File: src/rtl/ringbuf_evt_reader_pkg.sv
// Shared types for the ring-buffer event reader: channel geometry, word width,
// FSM encoding and the alignment tag carried alongside each issued read.
package dcfeb_rb_pkg;

    localparam int N_CHAN = 16;
    localparam int SAMP_W = 12;

    typedef enum logic [2:0] {
        IDLE,
        LOAD,
        READ,
        DRAIN,
        DONE
    } rd_state_t;

    typedef struct packed {
        logic vld;
        logic first;
        logic last;
    } algn_t;

endpackage

File: src/rtl/ringbuf_evt_reader_if.sv
// Ring-buffer read port plus readout-FIFO write stream; master = event reader.
interface ringbuf_evt_reader_if #(
    parameter int ADDR_W = 12
);
    import dcfeb_rb_pkg::*;

    logic              RB_RDEN;
    logic [ADDR_W-1:0] RB_ADDR;
    logic [SAMP_W-1:0] RB_DOUT;
    logic              OFIFO_AFULL;
    logic [SAMP_W-1:0] DOUT;
    logic              DOUT_VLD;
    logic              DOUT_FIRST;
    logic              DOUT_LAST;

    modport master (
        output RB_RDEN, RB_ADDR, DOUT, DOUT_VLD, DOUT_FIRST, DOUT_LAST,
        input  RB_DOUT, OFIFO_AFULL
    );

    modport slave (
        input  RB_RDEN, RB_ADDR, DOUT, DOUT_VLD, DOUT_FIRST, DOUT_LAST,
        output RB_DOUT, OFIFO_AFULL
    );

endinterface

File: src/rtl/ringbuf_evt_reader_trig_addr_fifo.sv
// Pending-trigger address queue: synchronous FIFO that accepts a push on a full
// queue when a pop happens in the same cycle.
module trig_addr_fifo #(
    parameter int W     = 12,
    parameter int DEPTH = 4
) (
    input  logic         CLK,
    input  logic         RST,
    input  logic         i_push,
    input  logic [W-1:0] i_din,
    input  logic         i_pop,
    output logic [W-1:0] o_dout,
    output logic         o_full,
    output logic         o_empty
);
    localparam int PW = (DEPTH > 1) ? $clog2(DEPTH) : 1;
    localparam int CW = $clog2(DEPTH + 1);
    localparam logic [PW-1:0] PLAST = PW'(DEPTH - 1);

    logic [W-1:0]  r_mem [DEPTH];
    logic [PW-1:0] r_wptr;
    logic [PW-1:0] r_rptr;
    logic [CW-1:0] r_cnt;
    logic          w_do_push;
    logic          w_do_pop;

    assign o_full    = (r_cnt == CW'(DEPTH));
    assign o_empty   = (r_cnt == '0);
    assign w_do_pop  = i_pop & ~o_empty;
    assign w_do_push = i_push & (~o_full | w_do_pop);
    assign o_dout    = r_mem[r_rptr];

    always_ff @(posedge CLK or posedge RST) begin
        if (RST) begin
            r_wptr <= '0;
            r_rptr <= '0;
            r_cnt  <= '0;
        end else begin
            if (w_do_push)
                r_wptr <= (r_wptr == PLAST) ? '0 : r_wptr + 1'b1;
            if (w_do_pop)
                r_rptr <= (r_rptr == PLAST) ? '0 : r_rptr + 1'b1;
            case ({w_do_push, w_do_pop})
                2'b10:   r_cnt <= r_cnt + 1'b1;
                2'b01:   r_cnt <= r_cnt - 1'b1;
                default: r_cnt <= r_cnt;
            endcase
        end
    end

    // Storage carries no reset; occupancy is tracked by the pointers above.
    always_ff @(posedge CLK) begin
        if (w_do_push)
            r_mem[r_wptr] <= i_din;
    end

endmodule

File: src/rtl/ringbuf_evt_reader.sv
// Ring-buffer event reader: walks one event block per trigger (channel, chip,
// sample order), streams framed words to the readout FIFO and reports the freed block.
module ringbuf_evt_reader
    import dcfeb_rb_pkg::*;
#(
    parameter int ADDR_W   = 12,
    parameter int RB_DEPTH = 4096,
    parameter int N_CHIP   = 6,
    parameter int RB_LAT   = 2,
    parameter int QDEPTH   = 4
) (
    input  logic              CLK,
    input  logic              RST,
    input  logic              JTAG_MODE,
    input  logic [6:0]        SAMP_MAX,
    input  logic              TRIG,
    input  logic [ADDR_W-1:0] TRIG_ADDR,
    ringbuf_evt_reader_if.master bus,
    output logic              BLK_DONE,
    output logic [ADDR_W-1:0] BLK_DONE_ADDR,
    output logic              BUSY,
    output logic              TRIG_OVF
);
    localparam int CHIP_W = (N_CHIP > 1) ? $clog2(N_CHIP) : 1;
    localparam int DRN_W  = $clog2(RB_LAT + 1);
    localparam logic [ADDR_W-1:0] LAST_ADDR = ADDR_W'(RB_DEPTH - 1);
    localparam logic [CHIP_W-1:0] LAST_CHIP = CHIP_W'(N_CHIP - 1);
    localparam logic [3:0]        LAST_CHAN = 4'(N_CHAN - 1);

    rd_state_t         r_state;
    rd_state_t         w_next;
    logic              w_push_req;
    logic              w_pop;
    logic              w_q_full;
    logic              w_q_empty;
    logic [ADDR_W-1:0] w_q_head;
    logic [ADDR_W-1:0] r_addr;
    logic [ADDR_W-1:0] r_start;
    logic [3:0]        r_chan;
    logic [CHIP_W-1:0] r_chip;
    logic [6:0]        r_samp;
    logic [6:0]        r_samp_max;
    logic [DRN_W-1:0]  r_drain;
    logic              w_issue;
    logic              w_done;
    logic              w_first_word;
    logic              w_last_word;
    algn_t             w_issue_tag;
    algn_t             w_pre_out;
    algn_t             r_algn [RB_LAT];
    logic [SAMP_W-1:0] r_dout;
    logic              r_ovf;

    assign w_push_req = TRIG & ~JTAG_MODE;

    trig_addr_fifo #(
        .W     (ADDR_W),
        .DEPTH (QDEPTH)
    ) u_trig_q (
        .CLK     (CLK),
        .RST     (RST),
        .i_push  (w_push_req),
        .i_din   (TRIG_ADDR),
        .i_pop   (w_pop),
        .o_dout  (w_q_head),
        .o_full  (w_q_full),
        .o_empty (w_q_empty)
    );

    always_ff @(posedge CLK or posedge RST) begin
        if (RST) r_state <= IDLE;
        else     r_state <= w_next;
    end

    // A trigger arriving while idle starts LOAD directly, so the pop sees it next cycle.
    always_comb begin
        w_next = r_state;
        case (r_state)
            IDLE:    if (!JTAG_MODE && (!w_q_empty || w_push_req)) w_next = LOAD;
            LOAD:    w_next = READ;
            READ:    if (w_issue && w_last_word) w_next = DRAIN;
            DRAIN:   if (r_drain == DRN_W'(RB_LAT - 1)) w_next = DONE;
            DONE:    w_next = IDLE;
            default: w_next = IDLE;
        endcase
    end

    always_comb begin
        w_pop   = 1'b0;
        w_issue = 1'b0;
        w_done  = 1'b0;
        case (r_state)
            LOAD:    w_pop   = 1'b1;
            READ:    w_issue = ~bus.OFIFO_AFULL;
            DONE:    w_done  = 1'b1;
            default: ;
        endcase
    end

    assign w_first_word = (r_chan == '0) && (r_chip == '0) && (r_samp == '0);
    assign w_last_word  = (r_chan == LAST_CHAN) && (r_chip == LAST_CHIP) && (r_samp == r_samp_max);

    always_ff @(posedge CLK or posedge RST) begin
        if (RST) begin
            r_addr     <= '0;
            r_start    <= '0;
            r_chan     <= '0;
            r_chip     <= '0;
            r_samp     <= '0;
            r_samp_max <= '0;
            r_drain    <= '0;
            r_ovf      <= 1'b0;
        end else begin
            if (r_state == LOAD) begin
                r_addr     <= w_q_head;
                r_start    <= w_q_head;
                r_chan     <= '0;
                r_chip     <= '0;
                r_samp     <= '0;
                r_samp_max <= SAMP_MAX;
            end else if (w_issue) begin
                // Wrap at the buffer depth, which need not be a power of two.
                r_addr <= (r_addr == LAST_ADDR) ? '0 : r_addr + 1'b1;
                r_chan <= (r_chan == LAST_CHAN) ? '0 : r_chan + 1'b1;
                if (r_chan == LAST_CHAN) begin
                    if (r_chip == LAST_CHIP) begin
                        r_chip <= '0;
                        r_samp <= r_samp + 1'b1;
                    end else begin
                        r_chip <= r_chip + 1'b1;
                    end
                end
            end
            r_drain <= (r_state == DRAIN) ? r_drain + 1'b1 : '0;
            r_ovf   <= r_ovf | (w_push_req & w_q_full & ~w_pop);
        end
    end

    assign w_issue_tag = '{vld: w_issue, first: w_issue & w_first_word, last: w_issue & w_last_word};

    always_ff @(posedge CLK or posedge RST) begin
        if (RST) begin
            for (int k = 0; k < RB_LAT; k++) r_algn[k] <= '0;
        end else begin
            r_algn[0] <= w_issue_tag;
            for (int k = 1; k < RB_LAT; k++) r_algn[k] <= r_algn[k-1];
        end
    end

    // The output data register is the final alignment stage; it captures RB_DOUT
    // in the cycle the tag sits one stage before the output.
    generate
        if (RB_LAT == 1) begin : g_pre_issue
            assign w_pre_out = w_issue_tag;
        end else begin : g_pre_pipe
            assign w_pre_out = r_algn[RB_LAT-2];
        end
    endgenerate

    always_ff @(posedge CLK or posedge RST) begin
        if (RST) r_dout <= '0;
        else     r_dout <= w_pre_out.vld ? bus.RB_DOUT : '0;
    end

    assign bus.RB_RDEN    = w_issue;
    assign bus.RB_ADDR    = r_addr;
    assign bus.DOUT       = r_dout;
    assign bus.DOUT_VLD   = r_algn[RB_LAT-1].vld;
    assign bus.DOUT_FIRST = r_algn[RB_LAT-1].first;
    assign bus.DOUT_LAST  = r_algn[RB_LAT-1].last;
    assign BLK_DONE       = w_done;
    assign BLK_DONE_ADDR  = w_done ? r_start : '0;
    assign BUSY           = (r_state != IDLE) | ~w_q_empty;
    assign TRIG_OVF       = r_ovf;

endmodule

File: src/flat_wrapper.sv
// flat-port wrapper written by rule: the top's interface ports become plain ports
module ringbuf_evt_reader_flat import dcfeb_rb_pkg::*;
#(
    parameter int ADDR_W   = 12,
    parameter int RB_DEPTH = 4096,
    parameter int N_CHIP   = 6,
    parameter int RB_LAT   = 2,
    parameter int QDEPTH   = 4
)
  (CLK, RST, JTAG_MODE, SAMP_MAX, TRIG, TRIG_ADDR, BLK_DONE, BLK_DONE_ADDR, BUSY, TRIG_OVF, bus_RB_RDEN, bus_RB_ADDR, bus_DOUT, bus_DOUT_VLD, bus_DOUT_FIRST, bus_DOUT_LAST, bus_RB_DOUT, bus_OFIFO_AFULL);
  ringbuf_evt_reader_if #(.ADDR_W(ADDR_W)) bus_i ();
  input  logic CLK;
  input  logic RST;
  input  logic JTAG_MODE;
  input  logic [6:0] SAMP_MAX;
  input  logic TRIG;
  input  logic [ADDR_W-1:0] TRIG_ADDR;
  output logic BLK_DONE;
  output logic [ADDR_W-1:0] BLK_DONE_ADDR;
  output logic BUSY;
  output logic TRIG_OVF;
  output wire logic [$bits(bus_i.RB_RDEN)-1:0] bus_RB_RDEN;
  output wire logic [$bits(bus_i.RB_ADDR)-1:0] bus_RB_ADDR;
  output wire logic [$bits(bus_i.DOUT)-1:0] bus_DOUT;
  output wire logic [$bits(bus_i.DOUT_VLD)-1:0] bus_DOUT_VLD;
  output wire logic [$bits(bus_i.DOUT_FIRST)-1:0] bus_DOUT_FIRST;
  output wire logic [$bits(bus_i.DOUT_LAST)-1:0] bus_DOUT_LAST;
  input wire logic [$bits(bus_i.RB_DOUT)-1:0] bus_RB_DOUT;
  input wire logic [$bits(bus_i.OFIFO_AFULL)-1:0] bus_OFIFO_AFULL;
  assign bus_RB_RDEN = bus_i.RB_RDEN;
  assign bus_RB_ADDR = bus_i.RB_ADDR;
  assign bus_DOUT = bus_i.DOUT;
  assign bus_DOUT_VLD = bus_i.DOUT_VLD;
  assign bus_DOUT_FIRST = bus_i.DOUT_FIRST;
  assign bus_DOUT_LAST = bus_i.DOUT_LAST;
  assign bus_i.RB_DOUT = bus_RB_DOUT;
  assign bus_i.OFIFO_AFULL = bus_OFIFO_AFULL;
  ringbuf_evt_reader #(.ADDR_W(ADDR_W), .RB_DEPTH(RB_DEPTH), .N_CHIP(N_CHIP), .RB_LAT(RB_LAT), .QDEPTH(QDEPTH)) u_core (.CLK(CLK), .RST(RST), .JTAG_MODE(JTAG_MODE), .SAMP_MAX(SAMP_MAX), .TRIG(TRIG), .TRIG_ADDR(TRIG_ADDR), .bus(bus_i), .BLK_DONE(BLK_DONE), .BLK_DONE_ADDR(BLK_DONE_ADDR), .BUSY(BUSY), .TRIG_OVF(TRIG_OVF));
endmodule
File: config.mk
export PLATFORM = ihp-sg13g2
export DESIGN_NAME = ringbuf_evt_reader_flat
export DESIGN_NICKNAME = d
export VERILOG_FILES = /design/src/rtl/ringbuf_evt_reader_pkg.sv /design/src/rtl/ringbuf_evt_reader_if.sv /design/src/rtl/ringbuf_evt_reader_trig_addr_fifo.sv /design/src/rtl/ringbuf_evt_reader.sv /design/src/flat_wrapper.sv
export SDC_FILE = /design/constraint.sdc
export NUM_CORES = 1
export LEC_CHECK = 0
export BUFFER_PORTS_ARGS = -buffer_cell sg13g2_buf_2
export CAP_MARGIN = 15
export CORE_ASPECT_RATIO = 0.7
export CORE_UTILIZATION = 50
export DETAILED_ROUTE_END_ITERATION = 7
export PLACE_DENSITY_LB_ADDON = 0.12
export SLEW_MARGIN = 30
export SYNTH_ARGS = -nofsm -noshare
export SYNTH_HDL_FRONTEND = slang
export SYNTH_SLANG_ARGS = --single-unit
File: constraint.sdc
create_clock -name CLK -period 2.2 [get_ports CLK]
set_input_delay 0.44 -clock CLK [delete_from_list [all_inputs] [get_ports CLK]]
set_output_delay 0.44 -clock CLK [all_outputs]
set_load 0.02 [all_outputs]
**Yosys cells after proc, flatten, opt, wreduce, memory -nomap -nowiden**

Memory sizes are Yosys's and may differ from the RTL's.
Cells that the tools add are included.

- Register bits: 76
- Bits in writable memories: 48
- Input port bits: 36
- Output and inout port bits: 43
- Memories kept: 1

Memories:

| name | words | width | rd ports | clocked after Yosys merged registers in | write ports | RTL line | source |
|---|---|---|---|---|---|---|---|
| u_core.u_trig_q.r_mem | 4 | 12 | 1 | 0 | 1 | ringbuf_evt_reader_trig_addr_fifo.sv:20 | `logic [W-1:0] r_mem [DEPTH];` |

- Add/subtract/negate cells: 9
- Equal/unequal tests: 17
- Multiplexer cells: 29
- Bitwise gates (word level): 15
- Reductions and logical operators: 22

Operator list:

| cell | count |
|---|---|
| two-way mux 12 bit | 5 |
| two-way mux 7 bit | 4 |
| two-way mux 3 bit | 7 |
| adder 12 x 1 -> 12 bit, second input constant | 1 |
| equality test 12 bit, second input constant | 1 |
| two-way mux 4 bit | 3 |
| one-hot mux 3 bit (4 select lines) | 1 |
| equality test 3 bit, second input constant | 3 |
| logical NOT 3 bit | 3 |
| nonzero test 2 bit | 4 |
| adder 7 x 1 -> 7 bit, second input constant | 1 |
| bitwise AND 1 bit | 7 |
| equality test 7 bit | 1 |
| logical NOT 7 bit | 1 |
| adder 2 x 1 -> 2 bit, second input constant | 3 |
| adder 3 x 1 -> 3 bit, second input constant | 2 |
| equality test 2 bit, second input constant | 3 |
| equality test 3 x 2 -> 1 bit, second input constant | 2 |
| logical AND 1 bit | 6 |
| two-way mux 2 bit | 3 |
| != test 2 x 1 -> 1 bit, second input constant | 3 |
| one-hot mux 3 bit (2 select lines) | 1 |
| AND reduction 3 bit | 2 |
| two-way mux 1 bit | 5 |
| other kinds (12) | 20 |

**Longest topological paths before layout**

Gate-level depths: netlist (run 1).

- Depth in word-level cells: 7
- Gate-level depth with buffers: 10

**Hierarchy**

Synthesis (run 1) repeated with hierarchy kept, for this count alone.

- Cells, all modules: 474
- Area total of the unflattened synthesis: 10287.6 um2

By module, submodules not included:

| module | times used | cells an instance | area each (um2) | seq. area each (um2) |
|---|---|---|---|---|
| ringbuf_evt_reader | 1 | 311 | 5769.8 | 3380.2 |
| trig_addr_fifo | 1 | 163 | 4517.9 | 2694.4 |

**Worst setup path before layout (run 1)**

No wires, ideal clock.

- Kind: input to register
- From: in TRIG
- To: mem u_core.u_trig_q.r_mem[1][10]
- Data arrival time: 1.241 ns
- Path slack: 0.837 ns
- Cell stages on the path: 6
- Path buffers: 2
- Cells stage by stage: nor2b_1 -> o21ai_1 -> buf_4 -> nor3_2 -> buf_8 -> mux2_1

- Word-level cells in the longest chain between the ends: 4

Ends and longest elaborated chain:

| item | RTL line | source |
|---|---|---|
| start: declaration | flat_wrapper.sv:16 | `input logic TRIG;` |
| bitwise AND 1 bit | ringbuf_evt_reader.sv:54 | `assign w_push_req = TRIG & ~JTAG_MODE;` |
| bitwise AND 1 bit | ringbuf_evt_reader_trig_addr_fifo.sv:30 | `assign w_do_push = i_push & (~o_full \| w_do_pop);` |
| two-way mux 1 bit | ringbuf_evt_reader_trig_addr_fifo.sv:53 | `if (w_do_push)` |
| two-way mux 1 bit (not written as such) | ringbuf_evt_reader_trig_addr_fifo.sv:54 | `r_mem[r_wptr] <= i_din;` |
| end: declaration | ringbuf_evt_reader_trig_addr_fifo.sv:20 |  |

Every way passes these cells.

**Final worst setup path (run 1)**

- From: reg u_core.r_state[0]
- To: out BLK_DONE_ADDR[5]

- Word-level cells in the longest chain between the ends: 3

Ends and longest elaborated chain:

| item | RTL line | source |
|---|---|---|
| start: declaration | ringbuf_evt_reader.sv:30 | `rd_state_t r_state;` |
| start signal: assignment | ringbuf_evt_reader.sv:72 | `else r_state <= w_next;` |
| equality test 3 bit | ringbuf_evt_reader.sv:92 | `case (r_state)` |
| two-way mux 1 bit | ringbuf_evt_reader.sv:92 |  |
| two-way mux 12 bit | ringbuf_evt_reader.sv:172 | `assign BLK_DONE_ADDR = w_done ? r_start : '0;` |
| end: declaration | flat_wrapper.sv:19 | `output logic [ADDR_W-1:0] BLK_DONE_ADDR;` |

Every way passes these cells.

==> flow_summary.yaml, run 1 <==
run_status:
  status: "finished with violations"
  violations: "max-fanout violations"
yosys:
  synth_area_mm2: 0.0101
  synth-seq-cells: 124
  yosys_warnings: 1
  avgSynthCellArea_um2: 22.7
  synth.distinct_cells: 31
  synthCells: 446
  ys.flop_type: "dfrbpq_1"
  seq_area_frac_synth_pct: 60.1
sta:
  slew_headroom_pct: 85.0
  worstMarginPinSlew_ns: 0.376
  rsz0062_at_grt: "no"
  period_share_pct: 82.1
  timing.final.crit_period_ns: 1.81
  setup_tns_ns: 0
  setup_viol: 0
  skew_ns: 0.00505
  slew_viol_final: 0
  drv_fanout: 1
  hold_viol: 0
  max_freq_ghz: 0.554
power:
  power_density_mw_per_mm2: 746
  peakVddDrop_v: 0.00713
  leakagePower_nw: 558
critical_path:
  crit_required_ns: 1.76
  cp.arrival_ns: 1.37
  crit_path_cell_trace: "nor2_1, and2_1, buf_1, and2_1, buf_2"
  crit_family: "simple AND/OR/NAND/NOR gates"
  cp-end-kind: "output pin"
  critPathLaunchType: "flop"
  cp_slowest_stage_delay_ns: 0.23
  worst-path-max-fanout: 8
  critPathMostFrequentCell: "and2_1"
  crit_path_top_delay_cell: "dfrbpq_1"
  cp.buffers_inverters: 2
  critical_path_class: "reg2out"
  rrSetupSlack_ns: 0.58
route:
  ant_nets: 0
  via_per_inst: 5.82
  routed-wl-metal3_mm: 8.22
  wl_per_cell_um: 27.0
  drt_first_pass_iters: 4
  wl_metal2_mm: 8.70
  wl_mm: 17.0
  dr_total_vias: 3660
  drtIter0Drc: 120
  drc: 0
  wl_metal4_um: 80
  top_layer_used: "Metal5"
die:
  die-area_mm2: 0.0315
  die_h_um: 154
  initial_core_util_pct: 50.9
  rows: 31
  tapCellCount: 0
  core_area_mm2: 0.0199
  io_pins: 79
  dieWidth_um: 205
place:
  portBuffers: 78
  dp_hpwl_mm: 12.8
  dp_cells: 576
  place_congestion: 0.461
clock_tree:
  htreeDepth: 5
  hold_buffers: 0
  cts_post_setup_buffers_inserted: 0
  cts_tree: "done"
  root_buffer: "buf_8"
  post_cts_resized: 0
  cts.path.max_buffers: 3
  clkSlewWorstSetupHoldPaths_ns: 0.02
  cts_sinks: 124
  insertion_delay_ns: 0.36
  cts_buffers: 49
finish:
  final-instance-count-excl-fill: 629
  nNetsFinal: 663
  syn_to_final_growth_pct: 24.9
  antenna_cells: 0
  drive_gt1_share_pct: 22.6
grt:
  grt_usage_pct: 7.42
  grt_max_degree: 17
  grt_overflow: 0
  antenna_found_initial: 0
  grt_pass1_wl_mm: 26.8
  grt_pass1_vias: 3975
job:
  cap_violations: 0
min_path:
  hold_path.class: "reg2reg"
cell usage after synthesis, types with 3 or more instances:
library cell | count | area share (%)
and2_1 | 29 | 2.6
buf_1 | 15 | 1.1
buf_2 | 4 | 0.36
buf_4 | 5 | 0.72
buf_8 | 4 | 0.93
dfrbpq_1 | 124 | 60
inv_1 | 17 | 0.92
mux2_1 | 59 | 11
mux4_1 | 12 | 4.5
nand2_1 | 25 | 1.8
nand2b_1 | 6 | 0.54
nand3_1 | 12 | 1.1
nand4_1 | 9 | 0.97
nor2_1 | 18 | 1.3
nor2_2 | 3 | 0.32
nor2b_1 | 5 | 0.45
nor3_1 | 8 | 0.72
nor3_2 | 3 | 0.48
nor4_1 | 6 | 0.65
nor4_2 | 3 | 0.65
o21ai_1 | 31 | 2.8
or2_1 | 4 | 0.36
xnor2_1 | 14 | 2.0
xor2_1 | 20 | 2.9
cells by family (layout without fill, tap and decap cells):
| group | Yosys count | after routing | share of synthesized area (%) |
|---|---|---|---|
| AO/OA/AOI/OAI | 34 | 34 | 3.09 |
| XOR/XNOR | 34 | 34 | 4.89 |
| buffers and inverters | 45 | 181 | 4.01 |
| flip-flops | 124 | 124 | 60.1 |
| multiplexers | 71 | 71 | 15.1 |
| other | 1 | 48 | 0.0718 |
| AND/OR/NAND/NOR | 137 | 137 | 12.7 |
power breakdown:
part,switching (mW),internal [mW]
registers,0.451,4.33
logic,0.710,0.934
clock network,0.835,2.16
total,2.00,7.41
layout make-up:
class,instances,area [um2]
Sequential cell,124,6070
Multi-Input combinational cell,276,3620
Timing Repair Buffer,111,956
Inverter,17,92.5
Tie cell,48,348
Clock inverter,4,21.8
Fill cell,916,7240
Clock buffer,49,1500
worst paths after layout:
path	start	end	depth (start not counted)
max reg2reg	u_core.r_state[2]	u_core.r_start[2]	9
min	u_core.r_algn[3]	u_core.bus.DOUT_LAST	0
min reg2reg	u_core.r_algn[3]	u_core.bus.DOUT_LAST	0
max	u_core.r_state[0]	BLK_DONE_ADDR[5]	5
min in group asynchronous	RST	u_core.bus.DOUT_VLD	2
max in group asynchronous	RST	u_core.r_start[10]	4
flip-flops by register name, indices dropped and copies added (netlist names), 3 cells and up:
name                   flops
u_core.r_samp_max          7
u_core.r_samp              7
u_core.bus.RB_ADDR        12
u_core.r_chan              4
u_core.u_trig_q.r_mem     48
u_core.u_trig_q.r_cnt      3
u_core.r_algn              3
u_core.r_state             3
u_core.bus.DOUT           12
u_core.r_start            12
u_core.r_chip              3
metal layers:
metal	GRT usage (%)	vias up
Metal1	-	1962
Metal4	0	2
Metal3	13.2	34
Metal5	0	-
Metal2	16.8	1662
per-stage QoR:
step	utilization, %	setup WS, ns	total power [mW]	hold slack (ns)	area [um2]
3_5_place_dp	55.8	0.367	6.46	0.186	11100
6_report	63.5	0.394	9.41	0.190	12600
4_1_cts	63.5	0.367	9.47	0.191	12600
2_1_floorplan	-	0.231	5.97	0.184	10400
3_3_place_gp	55.8	0.459	6.42	0.186	11100
5_1_grt	63.5	0.240	9.81	0.191	12600
layout by cell type, fill, tap and decap left out, types with 3 or more instances in the layout:
cell      count
nor3_1        8
buf_8        33
or2_1         4
buf_16       16
nand2b_1      6
and2_1       29
nor2_1       18
nor4_2        3
mux4_1       12
nor4_1        6
buf_1        28
nand3_1      12
nor2b_1       5
nor2_2        3
xor2_1       20
dfrbpq_1    124
mux2_1       59
xnor2_1      14
nand2_1      25
nor3_2        3
nand4_1       9
buf_2        83
o21ai_1      31
inv_1        21
tiehi        48
No activity file was read; power rests on OpenSTA's default activity.
==> inputs of run 2 (changes only) <==
Settings changed: ABC_AREA from default to 1.
Clock period 2.2 ns to 1.84 ns, I/O delays scaled along.
==> flow_summary.yaml, run 2 <==
route:
  drt_first_pass_iters: 4
  dr_total_vias: 4701
  wl_metal4_um: 242
  drc: 0
  routed-wl-metal3_mm: 9.32
  drtIter0Drc: 206
  wl_mm: 19.2
  wl_per_cell_um: 22.7
  ant_nets: 0
  wl_metal2_mm: 9.60
  via_per_inst: 5.57
finish:
  antenna_cells: 0
  largest_reg_flops: 48
  final_common_cell: "dfrbpq_1"
  multi_input_area_mm2: 0.00346
  regMostFlops: "u_core.u_trig_q.r_mem"
  mostFrequentLayoutCells: "124 x dfrbpq_1, 108 x o21ai_1, 100 x inv_1"
  utilization_pct: 65.3
  regArea_mm2: 0.00607
  syn_to_final_growth_pct: 27.0
  drive_gt1_share_pct: 16.9
  fillers: 1018
  nNetsFinal: 878
clock_tree:
  insertion_delay_ns: 0.37
  root_buffer: "buf_8"
  cts_tree: "done"
  cts_buffers: 49
  cts.path.max_buffers: 3
  cts_post_setup_buffers_inserted: 0
  post_cts_resized: 0
  clkSlewWorstSetupHoldPaths_ns: 0.02
  htreeDepth: 5
  cts_sinks: 124
  hold_buffers: 0
die:
  initial_core_util_pct: 51.4
  tapCellCount: 0
  die_h_um: 155
  core_area_mm2: 0.0201
  dieWidth_um: 207
  io_pins: 79
  die-area_mm2: 0.0321
  rows: 31
grt:
  grt_overflow: 0
  grt_usage_pct: 8.18
  antenna_found_initial: 0
  grt_max_degree: 17
  grt_pass1_vias: 4945
  metal4_usage_pct: 0
  grt_pass1_wl_mm: 30.3
  metal2_usage_pct: 18.6
  top_usage_layer: "Metal2"
  use_metal3_pct: 14.5
sta:
  worstMarginPinSlew_ns: 0.334
  max_freq_ghz: 0.619
  setup_tns_ns: 0
  hold_viol: 0
  slew_viol_final: 0
  slew_headroom_pct: 86.7
  rsz0062_at_grt: "no"
  period_share_pct: 87.8
  setup_viol: 0
  skew_ns: 0.00591
  timing.final.crit_period_ns: 1.62
  drv_fanout: 1
place:
  portBuffers: 78
  place_congestion: 0.503
  dp_hpwl_mm: 14.3
critical_path:
  cp-end-kind: "flop"
  worst-path-max-fanout: 7
  crit_required_ns: 2.08
  rrSetupSlack_ns: 0.22
  cp.arrival_ns: 1.86
  critPathLaunchType: "flop"
  critical_path_class: "reg2reg"
power:
  power_density_mw_per_mm2: 869
  peakVddDrop_v: 0.0278
  leakagePower_nw: 522
yosys:
  yosysTopAreaCell: "dfrbpq_1"
  synth.distinct_cells: 25
  avgSynthCellArea_um2: 16.3
  synthTopCellsByCount: "124 x dfrbpq_1, 108 x o21ai_1, 97 x inv_1"
  yosys_warnings: 1
  yosysMostFrequentCell: "dfrbpq_1"
  ys.flop_type: "dfrbpq_1"
  synth-seq-cells: 124
  netlist.area_leader.share_pct: 58.8
  seq_area_frac_synth_pct: 58.8
  synth.area.top_cells: "dfrbpq_1 59%, o21ai_1 9.5%, nand2_1 6.6%"
  synthCells: 635
  synth_area_mm2: 0.0103
min_path:
  hold_path.class: "in2reg"
run_status:
  violations: "max-fanout violations"
  status: "finished with violations"
job:
  cap_violations: 0
==> run 2: changes by cell type after synthesis, sizes merged, moves of 8 or more <==
cell / change
inv: +81
o21ai: +77
nand2: +74
mux2: -51
a21oi: +30
and2: -29
nor2: +23
xor2: -15
mux4: -12
a22oi: +10
nand2b: +8
nor4: -8
==> run 2: cell families (layout without fill, tap and decap cells) <==
kind of cell	after synthesis	after routing	synth area share, %
AO/OA/AOI/OAI	157	157	14.2
XOR/XNOR	14	14	1.97
buffers and inverters	129	291	7.61
flip-flops	124	124	58.8
multiplexers	8	8	1.41
other	1	48	0.0703
AND/OR/NAND/NOR	202	202	15.9
==> run 2: worst max-delay path, stage by stage, from the launching register on <==
cell	delay, ns
dfrbpq_1	0.20
inv_1	0.07
nor3_1	0.11
inv_1	0.07
buf_1	0.17
nor2_1	0.16
inv_1	0.11
nor2_1	0.22
a21o_1	0.20
nand2_1	0.09
xnor2_1	0.10
==> run 2: where the power goes <==
group,switching (mW),internal (mW)
sequential,0.365,5.05
clock,1.02,2.58
combinational,1.47,0.911
total,2.86,8.54
==> run 2: cell type report <==
type                    instances  share of cell area [%]
repair buffers                140                    8.91
tie cells                      48                    2.66
flip-flops and latches        124                    46.3
clock inverters                 4                   0.166
multi-input cells             381                    26.4
inverters                      98                    4.10
clock buffers                  49                    11.5
==> run 2: stage by stage <==
stage	total power, mW	worst slack, ns	instances	area (um2)	hold WS (ns)
6_report	11.4	0.224	844	13100	0.150
5_1_grt	12.0	0.0332	844	13100	0.122
4_1_cts	11.4	0.0482	841	13100	0.125
3_5_place_dp	7.79	0.250	788	11600	0.186
3_3_place_gp	7.70	0.301	788	11600	0.186
2_1_floorplan	7.03	0.548	682	10700	0.184
==> run 2: per-layer routing <==
metal   up-vias  share of wire, %
Metal1     2516                 -
Metal2     2121                50
Metal3       64                49
Metal4        0               1.3
Metal5        -                 0
==> run 2: worst paths after layout <==
| check | depth (start not counted) | startpoint | end |
|---|---|---|---|
| hold reg to reg | 0 | u_core.r_algn[3] | u_core.bus.DOUT_LAST |
| hold / removal | 3 | bus_RB_DOUT[7] | u_core.bus.DOUT[7] |
| setup reg to reg | 10 | u_core.r_state[0] | u_core.u_trig_q.r_cnt[2] |
| setup / recovery | 10 | u_core.r_state[0] | u_core.u_trig_q.r_cnt[2] |
| min in group asynchronous | 2 | RST | u_core.r_state[0] |
| max in group asynchronous | 4 | RST | u_core.r_samp[3] |
==> inputs of run 3 (changes only) <==
Settings changed: MAX_ROUTING_LAYER from default to Metal4.
==> flow_summary.yaml, run 3 (synthesis gave the netlist of run 2 again) <==
route:
  top_layer_used: "Metal4"
  drtIter0Drc: 182
  wl_metal4_um: 314
  drc: 0
  drt_first_pass_iters: 4
  wl_mm: 19.1
  wl_per_cell_um: 22.6
  routed-wl-metal3_mm: 9.27
  via_per_inst: 5.54
  dr_total_vias: 4672
  wl_metal2_mm: 9.53
  ant_nets: 0
clock_tree:
  insertion_delay_ns: 0.36
  htreeDepth: 5
  cts_tree: "done"
  root_buffer: "buf_8"
  clkSlewWorstSetupHoldPaths_ns: 0.02
  post_cts_resized: 0
  cts.path.max_buffers: 3
  cts_sinks: 124
  cts_buffers: 49
  hold_buffers: 0
critical_path:
  cp_slowest_stage_delay_ns: 0.22
  crit_path_top_delay_cell: "nor2_1"
  cp-end-kind: "flop"
  worst-path-max-fanout: 7
  critical_path_class: "reg2reg"
  critPathMostFrequentCell: "inv_1"
  critPathLaunchType: "flop"
  cp.buffers_inverters: 4
  crit_required_ns: 2.08
  crit_family: "simple AND/OR/NAND/NOR gates"
  cp.arrival_ns: 1.86
  crit_path_cell_trace: "inv_1, nor3_1, inv_1, buf_1, nor2_1, inv_1, nor2_1, a21o_1, nand2_1, xnor2_1"
die:
  initial_core_util_pct: 51.4
  die_h_um: 155
  die-area_mm2: 0.0321
  rows: 31
  io_pins: 79
  core_area_mm2: 0.0201
  tapCellCount: 0
  dieWidth_um: 207
grt:
  grt_usage_pct: 11.3
  grt_overflow: 0
  antenna_found_initial: 0
  grt_max_degree: 17
  grt_pass1_vias: 4974
  grt_pass1_wl_mm: 30.4
sta:
  slew_viol_final: 0
  drv_fanout: 1
  worstMarginPinSlew_ns: 0.341
  slew_headroom_pct: 86.4
  timing.final.crit_period_ns: 1.61
  period_share_pct: 87.6
  setup_tns_ns: 0
  max_freq_ghz: 0.620
  setup_viol: 0
  rsz0062_at_grt: "no"
  skew_ns: 0.00610
  hold_viol: 0
finish:
  utilization_pct: 65.3
  nNetsFinal: 878
  mostFrequentLayoutCells: "124 x dfrbpq_1, 108 x o21ai_1, 100 x inv_1"
  final_common_cell: "dfrbpq_1"
  final-instance-count-excl-fill: 844
  drive_gt1_share_pct: 16.9
  antenna_cells: 0
  regMostFlops: "u_core.u_trig_q.r_mem"
  syn_to_final_growth_pct: 27.0
  final_area_mm2: 0.0131
  largest_reg_flops: 48
power:
  peakVddDrop_v: 0.0277
  clock_power_share_pct: 31.6
  leakagePower_nw: 522
  seq_power_share_pct: 47.5
  power_density_mw_per_mm2: 869
  combPwrFrac_pct: 20.9
  switchingPower_mw: 2.86
  p_int_mw: 8.54
  swShare_pct: 25.1
place:
  dp_cells: 788
  place_congestion: 0.624
  dp_hpwl_mm: 14.3
  portBuffers: 78
  placed_area_mm2: 0.0116
job:
  cap_violations: 0
run_status:
  status: "finished with violations"
  violations: "max-fanout violations"
min_path:
  hold_path.class: "in2reg"
[run 3: power by group through the flow]
| stage | combinational (mW) | sequential (mW) | clock, mW |
|---|---|---|---|
| after CTS | 2.38 | 5.42 | 3.63 |
| after floorplan | 1.62 | 5.40 | 0 |
| final | 2.38 | 5.41 | 3.60 |
| after detailed placement | 2.35 | 5.45 | 0 |
| after global routing | 2.69 | 5.50 | 3.78 |
| after global placement | 2.27 | 5.42 | 0 |
[run 3: repair_timing]
action / in CTS / in global routing
endpoints found under the setup margin: 0 / 6
setup buffers: 0 / 3
hold endpoints to repair: 0 / 0
[run 3: path summary, 6_finish.rpt]
check / from / end / slack, ns / cells past startpoint
worst max-delay path: u_core.r_state[0] / u_core.u_trig_q.r_cnt[2] / 0.23 / 10
worst min-delay path: bus_RB_DOUT[7] / u_core.bus.DOUT[7] / 0.15 / 3
worst max register to register: u_core.r_state[0] / u_core.u_trig_q.r_cnt[2] / 0.23 / 10
worst min register to register: u_core.r_algn[3] / u_core.bus.DOUT_LAST / 0.19 / 0
max in group asynchronous: RST / u_core.r_samp[3] / 1.05 / 4
min in group asynchronous: RST / u_core.r_state[0] / 0.26 / 2
[run 3: area by class of cell]
cell class / instances / area [um2]
sequential: 124 / 6070
clock inverter: 4 / 21.8
fill: 1018 / 6970
multi-input combinational: 381 / 3460
tie: 48 / 348
timing repair buffer: 140 / 1170
clock buffer: 49 / 1500
inverter: 98 / 537
[run 3: metrics by stage]
| stage | hold WS [ns] | power (mW) | setup WS, ns |
|---|---|---|---|
| 2_1_floorplan | 0.184 | 7.03 | 0.548 |
| 3_3_place_gp | 0.186 | 7.70 | 0.301 |
| 3_5_place_dp | 0.186 | 7.79 | 0.250 |
| 4_1_cts | 0.125 | 11.4 | 0.0482 |
| 5_1_grt | 0.122 | 12.0 | 0.0332 |
| 6_report | 0.151 | 11.4 | 0.228 |
[run 3: worst register-to-register path: stages (launching register included)]
cell and delay (ns):
dfrbpq_1 0.20, inv_1 0.07, nor3_1 0.11, inv_1 0.07
buf_1 0.17, nor2_1 0.16, inv_1 0.10, nor2_1 0.22
a21o_1 0.20, nand2_1 0.09, xnor2_1 0.10
[run 3: metal layers]
metal   vias to the layer above  GRT usage [%]
Metal1                     2513              -
Metal2                     2092           18.5
Metal3                       67           14.5
Metal4                        0          0.139
Metal5                        -              -
